==> src/rtl/multicycle_pkg.sv <==
// multicycle_pkg: opcode/funct constants, FSM and ALU enums shared by the multi-cycle core
package multicycle_pkg;

    localparam logic [6:0] OPC_OP     = 7'b0110011;
    localparam logic [6:0] OPC_OPIMM  = 7'b0010011;
    localparam logic [6:0] OPC_LOAD   = 7'b0000011;
    localparam logic [6:0] OPC_STORE  = 7'b0100011;
    localparam logic [6:0] OPC_BRANCH = 7'b1100011;
    localparam logic [6:0] OPC_SYSTEM = 7'b1110011;

    localparam logic [2:0] F3_ADD = 3'b000;
    localparam logic [2:0] F3_SLL = 3'b001;
    localparam logic [2:0] F3_SLT = 3'b010;
    localparam logic [2:0] F3_XOR = 3'b100;
    localparam logic [2:0] F3_SRL = 3'b101;
    localparam logic [2:0] F3_OR  = 3'b110;
    localparam logic [2:0] F3_AND = 3'b111;
    localparam logic [2:0] F3_LW  = 3'b010;
    localparam logic [2:0] F3_BEQ = 3'b000;
    localparam logic [2:0] F3_BNE = 3'b001;

    localparam logic [6:0] F7_BASE = 7'b0000000;
    localparam logic [6:0] F7_SUB  = 7'b0100000;

    typedef enum logic [2:0] {FETCH, DECODE, EXEC, MEM, WB, HALT} state_t;

    typedef enum logic [2:0] {
        ALU_ADD, ALU_SUB, ALU_AND, ALU_OR, ALU_XOR, ALU_SLT, ALU_SLL, ALU_SRL
    } alu_op_t;

    // Loads, stores and branches all use the adder; sub exists only on OP.
    function automatic alu_op_t alu_sel(input logic [6:0] opcode, input logic [2:0] f3,
                                        input logic sub);
        if (opcode != OPC_OP && opcode != OPC_OPIMM) return ALU_ADD;
        case (f3)
            F3_SLL:  return ALU_SLL;
            F3_SLT:  return ALU_SLT;
            F3_XOR:  return ALU_XOR;
            F3_SRL:  return ALU_SRL;
            F3_OR:   return ALU_OR;
            F3_AND:  return ALU_AND;
            default: return (opcode == OPC_OP && sub) ? ALU_SUB : ALU_ADD;
        endcase
    endfunction

endpackage

==> src/rtl/mc_reg_file.sv <==
// mc_reg_file: 2R/1W register file, x0 hardwired to zero, async active-low clear
module mc_reg_file
    import multicycle_pkg::*;
#(
    parameter int NREGS = 32,
    parameter int XLEN  = 32,
    localparam int AW   = $clog2(NREGS)
) (
    input  logic            clock,
    input  logic            reset,
    input  logic [AW-1:0]   raddr1,
    input  logic [AW-1:0]   raddr2,
    output logic [XLEN-1:0] rdata1,
    output logic [XLEN-1:0] rdata2,
    input  logic            we,
    input  logic [AW-1:0]   waddr,
    input  logic [XLEN-1:0] wdata
);

    logic [XLEN-1:0] regs_q [NREGS];

    always_ff @(posedge clock or negedge reset) begin
        if (!reset) begin
            for (int i = 0; i < NREGS; i++) regs_q[i] <= '0;
        end else if (we && waddr != '0) begin
            regs_q[waddr] <= wdata;
        end
    end

    assign rdata1 = (raddr1 == '0) ? '0 : regs_q[raddr1];
    assign rdata2 = (raddr2 == '0) ? '0 : regs_q[raddr2];

endmodule

==> src/rtl/multicycle_core.sv <==
// multicycle_core: RV32I-subset core, 3-5 states per instruction over one req/ack memory port
module multicycle_core
    import multicycle_pkg::*;
#(
    parameter int              XLEN     = 32,
    parameter int              NREGS    = 32,
    parameter logic [XLEN-1:0] RESET_PC = '0
) (
    input  logic            clock,
    input  logic            reset,
    output logic            mem_req,
    output logic            mem_we,
    output logic [XLEN-1:0] mem_addr,
    output logic [XLEN-1:0] mem_wdata,
    input  logic [XLEN-1:0] mem_rdata,
    input  logic            mem_ack,
    output logic [XLEN-1:0] pc,
    output logic            retire,
    output logic            halted
);

    localparam int AW = $clog2(NREGS);
    localparam int SW = $clog2(XLEN);

    state_t          state_q, state_d;
    logic [31:0]     ir_q, ir_d;
    logic [XLEN-1:0] pc_q, pc_d, a_q, a_d, b_q, b_d;
    logic [XLEN-1:0] alu_out_q, alu_out_d, mdr_q, mdr_d;
    logic [XLEN-1:0] mem_addr_q, mem_addr_d, mem_wdata_q, mem_wdata_d;
    logic            mem_req_q, mem_req_d, mem_we_q, mem_we_d;
    logic            retire_q, retire_d, halted_q, halted_d;

    logic [6:0]      opcode, f7;
    logic [2:0]      f3;
    logic [4:0]      rd, rs1, rs2;
    logic [11:0]     imm12;
    logic [XLEN-1:0] imm, op_b, alu_res, rf_rdata1, rf_rdata2;
    logic            is_op, is_opimm, is_load, is_store, is_branch;
    logic            legal, wide, taken, misaligned, rf_we;
    alu_op_t         alu_op;

    assign opcode = ir_q[6:0];
    assign rd     = ir_q[11:7];
    assign f3     = ir_q[14:12];
    assign rs1    = ir_q[19:15];
    assign rs2    = ir_q[24:20];
    assign f7     = ir_q[31:25];

    assign is_op     = opcode == OPC_OP;
    assign is_opimm  = opcode == OPC_OPIMM;
    assign is_load   = opcode == OPC_LOAD;
    assign is_store  = opcode == OPC_STORE;
    assign is_branch = opcode == OPC_BRANCH;

    // Branch immediate is kept in halfword units; EXEC shifts it back to bytes.
    assign imm12 = is_store  ? {ir_q[31:25], ir_q[11:7]} :
                   is_branch ? {ir_q[31], ir_q[7], ir_q[30:25], ir_q[11:8]} : ir_q[31:20];
    assign imm   = {{(XLEN-12){imm12[11]}}, imm12};

    assign wide  = ((rs1 >> AW) != 5'd0) ||
                   ((is_op || is_store || is_branch) && (rs2 >> AW) != 5'd0) ||
                   ((is_op || is_opimm || is_load) && (rd >> AW) != 5'd0);
    assign legal = !wide && (
                   (is_op && f3 != 3'b011 && (f7 == F7_BASE || (f7 == F7_SUB && f3 == F3_ADD))) ||
                   (is_opimm && f3 inside {F3_ADD, F3_SLT, F3_XOR, F3_OR, F3_AND}) ||
                   ((is_load || is_store) && f3 == F3_LW) ||
                   (is_branch && f3 inside {F3_BEQ, F3_BNE}));

    assign alu_op = alu_sel(opcode, f3, f7 == F7_SUB);
    assign op_b   = is_op ? b_q : imm;

    always_comb begin
        alu_res = a_q + op_b;
        case (alu_op)
            ALU_SUB: alu_res = a_q - op_b;
            ALU_AND: alu_res = a_q & op_b;
            ALU_OR:  alu_res = a_q | op_b;
            ALU_XOR: alu_res = a_q ^ op_b;
            ALU_SLT: alu_res = XLEN'($signed(a_q) < $signed(op_b));
            ALU_SLL: alu_res = a_q << op_b[SW-1:0];
            ALU_SRL: alu_res = a_q >> op_b[SW-1:0];
            default: alu_res = a_q + op_b;
        endcase
    end

    assign taken      = (a_q == b_q) != (f3 == F3_BNE);
    assign misaligned = |(alu_res & XLEN'(XLEN/8 - 1));
    assign rf_we      = state_q == WB;

    mc_reg_file #(.NREGS(NREGS), .XLEN(XLEN)) u_rf (
        .clock  (clock),
        .reset  (reset),
        .raddr1 (rs1[AW-1:0]),
        .raddr2 (rs2[AW-1:0]),
        .rdata1 (rf_rdata1),
        .rdata2 (rf_rdata2),
        .we     (rf_we),
        .waddr  (rd[AW-1:0]),
        .wdata  (is_load ? mdr_q : alu_out_q)
    );

    always_comb begin
        state_d   = state_q;
        ir_d      = ir_q;
        pc_d      = pc_q;
        a_d       = a_q;
        b_d       = b_q;
        alu_out_d = alu_out_q;
        mdr_d     = mdr_q;
        retire_d  = 1'b0;
        case (state_q)
            FETCH: if (mem_req_q && mem_ack) begin
                ir_d    = mem_rdata[31:0];
                state_d = DECODE;
            end
            DECODE: begin
                a_d     = rf_rdata1;
                b_d     = rf_rdata2;
                state_d = legal ? EXEC : HALT;
            end
            EXEC: begin
                alu_out_d = alu_res;
                if (is_branch) begin
                    pc_d     = taken ? pc_q + (imm << 1) : pc_q + XLEN'(4);
                    retire_d = 1'b1;
                    state_d  = FETCH;
                end else begin
                    state_d = (is_load || is_store) ? (misaligned ? HALT : MEM) : WB;
                end
            end
            MEM: if (mem_req_q && mem_ack) begin
                mdr_d    = mem_rdata;
                pc_d     = is_store ? pc_q + XLEN'(4) : pc_q;
                retire_d = is_store;
                state_d  = is_store ? FETCH : WB;
            end
            WB: begin
                pc_d     = pc_q + XLEN'(4);
                retire_d = 1'b1;
                state_d  = FETCH;
            end
            HALT:    state_d = HALT;
            default: state_d = HALT;
        endcase
    end

    // Port outputs are registered from the next state so they hold through any ack wait.
    assign mem_req_d   = state_d == FETCH || state_d == MEM;
    assign mem_we_d    = state_d == MEM && is_store;
    assign mem_addr_d  = (state_d == MEM) ? alu_out_d : pc_d;
    assign mem_wdata_d = (state_d == MEM) ? b_q : '0;
    assign halted_d    = state_d == HALT;

    always_ff @(posedge clock or negedge reset) begin
        if (!reset) begin
            state_q     <= FETCH;
            ir_q        <= '0;
            pc_q        <= RESET_PC;
            a_q         <= '0;
            b_q         <= '0;
            alu_out_q   <= '0;
            mdr_q       <= '0;
            mem_req_q   <= 1'b0;
            mem_we_q    <= 1'b0;
            mem_addr_q  <= '0;
            mem_wdata_q <= '0;
            retire_q    <= 1'b0;
            halted_q    <= 1'b0;
        end else begin
            state_q     <= state_d;
            ir_q        <= ir_d;
            pc_q        <= pc_d;
            a_q         <= a_d;
            b_q         <= b_d;
            alu_out_q   <= alu_out_d;
            mdr_q       <= mdr_d;
            mem_req_q   <= mem_req_d;
            mem_we_q    <= mem_we_d;
            mem_addr_q  <= mem_addr_d;
            mem_wdata_q <= mem_wdata_d;
            retire_q    <= retire_d;
            halted_q    <= halted_d;
        end
    end

    assign mem_req   = mem_req_q;
    assign mem_we    = mem_we_q;
    assign mem_addr  = mem_addr_q;
    assign mem_wdata = mem_wdata_q;
    assign pc        = pc_q;
    assign retire    = retire_q;
    assign halted    = halted_q;

endmodule

==> config.mk <==
export PLATFORM = ihp-sg13g2
export DESIGN_NAME = multicycle_core
export DESIGN_NICKNAME = d
export VERILOG_FILES = /design/src/rtl/multicycle_pkg.sv /design/src/rtl/mc_reg_file.sv /design/src/rtl/multicycle_core.sv
export SDC_FILE = /design/constraint.sdc
export NUM_CORES = 2
export LEC_CHECK = 0
export ABC_AREA = 1
export CORE_AREA = 18 18 695 360
export DETAILED_ROUTE_END_ITERATION = 10
export DIE_AREA = 0 0 713 378
export DONT_BUFFER_PORTS = 1
export PLACE_DENSITY_LB_ADDON = 0.3
export SETUP_SLACK_MARGIN = 0.05
export SKIP_CTS_REPAIR_TIMING = 1
export SKIP_LAST_GASP = 1
export SYNTH_ARGS = -nofsm -noshare
export SYNTH_HDL_FRONTEND = slang
export SYNTH_SLANG_ARGS = --single-unit
==> constraint.sdc <==
create_clock -name clock -period 3.7 [get_ports clock]
set_input_delay 0.74 -clock clock [delete_from_list [all_inputs] [get_ports clock]]
set_output_delay 0.74 -clock clock [all_outputs]
set_load 0.05 [all_outputs]
After elaboration in Yosys (flattened, before gate mapping):

Index checks and enable logic that the tools add are counted.

* flip-flop bits (word level): 1287
* latch bits: 0
* RAM bits: 0
* ROM bits: 0
* memories: 0

* $add $sub $neg: 4
* multiply operators: 0
* divide/modulo/power cells: 0
* order comparisons: 5
* equal/unequal tests: 30
* shift operators: 2
* multiplexer cells: 40
* bitwise gates (word level): 6
* reduce and logical (&&, ||, !) cells: 30

Operators with widths (count)
* bitwise mux 1024 bit: 1
* 2-to-1 mux 32 bit: 16
* binary-select mux 32 bit (select 5 bit): 2
* one-hot mux 32 bit (7 select lines): 1
* demux 32 bit (select 5 bit): 1
* one-hot mux 32 bit (3 select lines): 1
* adder 32 bit: 2
* adder 32 x 3 -> 32 bit, second input constant: 1
* AND 32 bit: 1
* == test 32 bit: 1
* < comparator 32 bit: 1
* OR 32 bit: 1
* << shifter 32 x 5 -> 32 bit: 1
* right shift 32 x 5 -> 32 bit: 1
* subtractor 32 bit: 1
* XOR 32 bit: 1
* == test 3 bit, second input constant: 10
* 2-to-1 mux 3 bit: 9
* 2-to-1 mux 11 bit: 2
* == test 7 x 6 -> 1 bit, second input constant: 3
* == test 3 x 2 -> 1 bit, second input constant: 6
* greater-or-equal comparator 6 bit, second input constant: 3
* NOT 5 -> 6 bit: 3
* one-hot mux 3 bit (6 select lines): 1
* other kinds (21): 47

Longest topological paths before layout:

* depth in word-level cells: 14
* gate-level depth with buffers: 47

Hierarchy:

A second synthesis with hierarchy kept.

* cell total of the unflattened synthesis: 11035
* area total of the unflattened synthesis: 151834.4 um^2

Modules (own cells, without submodules)
* mc_reg_file: times used 1, cells each 8009, area an instance 114438.1 um^2, sequential area each 48596.9 um^2
* multicycle_core: times used 1, cells each 3026, area an instance 37396.3 um^2, sequential area each 12835.1 um^2

Worst setup path after synthesis:

No wires, ideal clock.

* kind: reg-to-reg
* from: reg ir_q[3]
* to: reg mem_addr_q[19], in the netlist mem_addr[19]
* library setup time: 0.119 ns
* arrival time: 3.051 ns
* slack: 0.531 ns
* cell stages (with the launch flop): 47
* path buffers: 8
* period minus slack after synthesis: 3.169 ns
* path through: dfrbpq_1 > inv_4 > nand2_2 > nor3_2 > buf_8 > nand3_1 > buf_8 > nand3_1 > buf_4 > nand3_1 > nand2_2 > buf_16 > inv_16 > nor2_1 > a21oi_2 > nand2_1 > nand3_1 > buf_2 > (+11 left out) > nand2_2 > nand2_2 > nand2b_2 > nand2_2 > nand2_2 > nand2_2 > nand2_2 > nand3_1 > nand2_2 > nand2_2 > nand4_1 > a21oi_2 > buf_8 > inv_4 > buf_16 > buf_16 > nand2_1 > nand2_2

* longest elaborated chain between the ends: 14
* elaborated cells on any way between the ends: 58
* those cells by class: add/sub (3); order compare (1); eq/ne (15); shift (2); mux (22); bitwise (3); reduce/logical (12)

RTL lines
* start, declared: line multicycle_core.sv:26 `logic [31:0] ir_q, ir_d;`
* start signal, assigned: line multicycle_core.sv:171 `ir_q <= ir_d;`
* parallel branches: the longest is 13 deep, another holds adder 32 bit
* 2-to-1 mux 32 bit *: line multicycle_core.sv:150 `assign mem_addr_d = (state_d == MEM) ? alu_out_d : pc_d;`
* via mem_addr_d[19]: line multicycle_core.sv:29 `logic [XLEN-1:0] mem_addr_q, mem_addr_d, mem_wdata_q, mem_wdata_d;`
* end signal, assigned: line multicycle_core.sv:179 `mem_addr_q <= mem_addr_d;`
* end, declared: line multicycle_core.sv:29

Mark *: on every way through the listed nets, which the timed path passes.
A chain may end at the register's enable or synchronous reset.

Worst setup path in the final report:

* from: reg ir_q[2]
* to: reg mem_wdata_q[6], in the netlist mem_wdata[6]

* longest elaborated chain between the ends: 14
* elaborated cells on any way between the ends: 51
* those cells by class: add/sub (2); order compare (1); eq/ne (15); shift (2); mux (16); bitwise (3); reduce/logical (12)

RTL lines
* parallel branches: the longest is 11 deep, another holds adder 32 bit
* one-hot mux 3 bit (5 select lines) *: line multicycle_core.sv:111 `case (state_q)`
* == test 3 x 2 -> 1 bit *: line multicycle_core.sv:151 `assign mem_wdata_d = (state_d == MEM) ? b_q : '0;`
* 2-to-1 mux 32 bit *: line multicycle_core.sv:151
* via mem_wdata_d[6]: line multicycle_core.sv:29
* end signal, assigned: line multicycle_core.sv:180 `mem_wdata_q <= mem_wdata_d;`
* end, declared: line multicycle_core.sv:29

Marked as above.

==> results.toml <==
[die]
rows = 90
die_w_um = 713
dieArea_sq_mm = 0.270
fp.dieH_um = 378
tap-cell-count = 0
start_util = 0.595
ios = 135
core-area_sq_mm = 0.230

[hold_path]
min_from = "u_rf.regs_q[526]$_DFFE_PN0P_"
hold_path.class = "reg -> reg"

[critical_path]
cp_max_fo = 8
critPathBufInv = 18
worst_path_most_repeated_cell = "buf_2"
setup.worst_path.class = "reg -> reg"
cp_top_family = "buffers and inverters"
worst_setup_path_start_kind = "flip-flop"
crit_required_ns = 4.00
crit_slowest_cell = "buf_1"
critPathMaxStageDelay_ns = 0.24
critPathArrivalTime_ns = 4.23
r2r_slack_ns = -0.23
rr_startpoint = "ir_q[2]$_DFFE_PN0P_"
crit_path_end_kind = "flip-flop"
critPathLaunch = "ir_q[2]$_DFFE_PN0P_"

[finish]
fin_util = 0.661
final_cells = 11100
num-fill-cells = 11400
drive_above_1_share = 0.0535
ff_latch_area_sq_mm = 0.0614
multi_input_area_sq_mm = 0.0630
area_growth_pct = 11.0
final_common_cell = "o21ai_1"
fin_nets = 11100
layout_common_cells = "2123 x o21ai_1, 1694 x buf_1, 1579 x nand2_1, 1251 x dfrbpq_1, 989 x a21oi_1"

[routing]
routed.top_layer = "Metal5"
drt_wl_total_um = 453000
first_pass_iters = 6
wl_per_cell_um = 40.9
initialDrtViolationCount = 8594
metal4_length_um = 45300
drc = 0
metal3_length_um = 228000
viasPerCell = 7.58
vias = 83900
antenna_left = 0
metal2_length_um = 154000

[sta]
relSlewSlack = 0.633
fmax_ghz = 0.254
final_max_slew_viol_count = 0
drv_fanout = 2
fin_ws_ns = -0.233
fin_hold_ws_ns = 0.288
post-route-min-period_ns = 3.93
fin_crit_sh = 1.06
timing.final.hold_violations = 0
finalClockSkew_ns = 0.0228
worstMarginPinSlew_ns = 0.921
setup_viol = 69
rsz0062_at_grt = "yes"

[global_routing]
gr-total-overflow = 0
grt_pass1_wl_um = 633000
grt_pass1_vias = 78200
antenna_found_initial = 0
grt_max_degree = 204
track_usage = 0.205

[synthesis]
syn_area_sq_mm = 0.137
synth_area_leaders = "dfrbpq_1 45%, o21ai_1 14%, nand2_1 8.6%"
synth_cell_types = 37
syn_avg_cell_area_sq_um = 13.6
synth_seq_cells = 1254
seq_area_frac_synth = 0.449
netlist.area_leader.share = 0.449
synthCells = 10000
synth_top_area_cell = "dfrbpq_1"
ys.flop_type = "dfrbpq_1"
syn_nets = 10100
yosysWarnings = 1

[place]
place_congestion = 0.732
placedCellCount = 10800
post-dp-hpwl_um = 356000
place_ws_ns = -0.0880
io_buffers = 0

[clocking]
clock_path_buffers = 4
cts_tree = "done"
clkLatencyLatePin_ns = 0.44
clk_pin_slew_ns = 0.02
cts.htree.levels = 5
cts_root_buffer = "buf_16"
cts_buffers = 206
cts.sinks = 1254

[flow_run]
maxCapViolCount = 0

[pwr]
power_density_mw_per_mm2 = 308
ir_drop_mv = 12.2
p_leak_nw = 5760

[status]
violations = "max-fanout violations, negative setup slack"
status = "complete, but fails checks"
-- power breakdown --
group          switching [mW]  internal (mW)  total (mW)
Combinational            9.51           3.75        13.3
Clock                    4.46           8.23        12.7
Sequential               1.00           19.9        20.9
Total                    15.0           31.9        46.9
-- layer usage --
layer,up-vias,GRT usage
Metal5,-,0.0343
Metal4,1028,0.0236
Metal3,6940,0.386
Metal2,39100,0.372
Metal1,36800,-
-- kinds of logic after synthesis --
group | after synthesis | share of synthesized area
AOI/OAI and AO/OA | 3502 | 0.242
xor gates and xnor gates | 104 | 0.0110
buffers and inverters | 1740 | 0.0932
DFF | 1254 | 0.449
muxes | 42 | 0.00556
other | 1 | 0.0000530
and+or+nand+nor | 3392 | 0.200
-- flip-flops by register name (all words and copies together), names as in the netlist --
name / cells
state_q: 3
ir_q: 32
halted: 1
mem_wdata: 32
mem_req: 1
mdr_q: 32
retire: 1
u_rf.regs_q: 992
mem_we: 1
b_q: 32
mem_addr: 32
a_q: 32
alu_out_q: 32
pc: 31
-- stage by stage --
stage               area, sq um  power [mW]  TNS [ns]
CTS                      151000        45.8     -1.91
floorplan                137000        28.3         0
finish                   152000        46.9    -10.74
global route             152000        47.7    -23.77
global placement         141000        33.0         0
detailed placement       141000        33.3    -0.224
-- cells in the mapped netlist, types with 4 or more instances --
cell type     n
a21o_1       48
a21oi_1     993
a21oi_2       5
a221oi_1    147
a22oi_1     186
and2_1       27
and3_1        8
buf_1       906
buf_16       19
buf_2        35
buf_4        12
buf_8        24
dfrbpq_1   1254
inv_1       692
inv_2        34
inv_4        15
mux2_1       42
nand2_1    1619
nand2_2      81
nand2b_1    256
nand2b_2      5
nand3_1     503
nand3b_1     34
nand4_1      63
nor2_1      604
nor2_2       60
nor2b_1      22
nor3_1       79
nor3_2        4
nor4_1       25
o21ai_1    2123
xnor2_1      65
xor2_1       39
-- worst register-to-register path: cells and delay by family, from the launching register on --
kind | cells | stage delay, ns
DFF | 1 | 0.19
buffers and inverters | 18 | 1.97
AOI/OAI and AO/OA | 6 | 0.54
and+or+nand+nor | 11 | 1.06
-- final cells by class --
cell class | count | share of cell area
repair buffers | 1808 | 0.0910
multi-input cells | 7040 | 0.414
inverters | 744 | 0.0281
diodes | 1 | 0.0000358
clock inverters | 1 | 0.0000477
clock buffers | 209 | 0.0624
flip-flops and latches | 1254 | 0.404
tie cells | 1 | 0.0000477
-- final timing paths --
check                                          endpoint  cells past startpoint
min in group asynchronous              pc[28]$_DFF_PN0_                      0
hold / removal             u_rf.regs_q[526]$_DFFE_PN0P_                      2
setup / recovery                 mem_wdata[6]$_DFF_PN0_                     35
setup reg to reg                 mem_wdata[6]$_DFF_PN0_                     35
hold reg to reg            u_rf.regs_q[526]$_DFFE_PN0P_                      2
max in group asynchronous  u_rf.regs_q[118]$_DFFE_PN0P_                     11
Note: power is estimated with default switching activity, not from simulation.
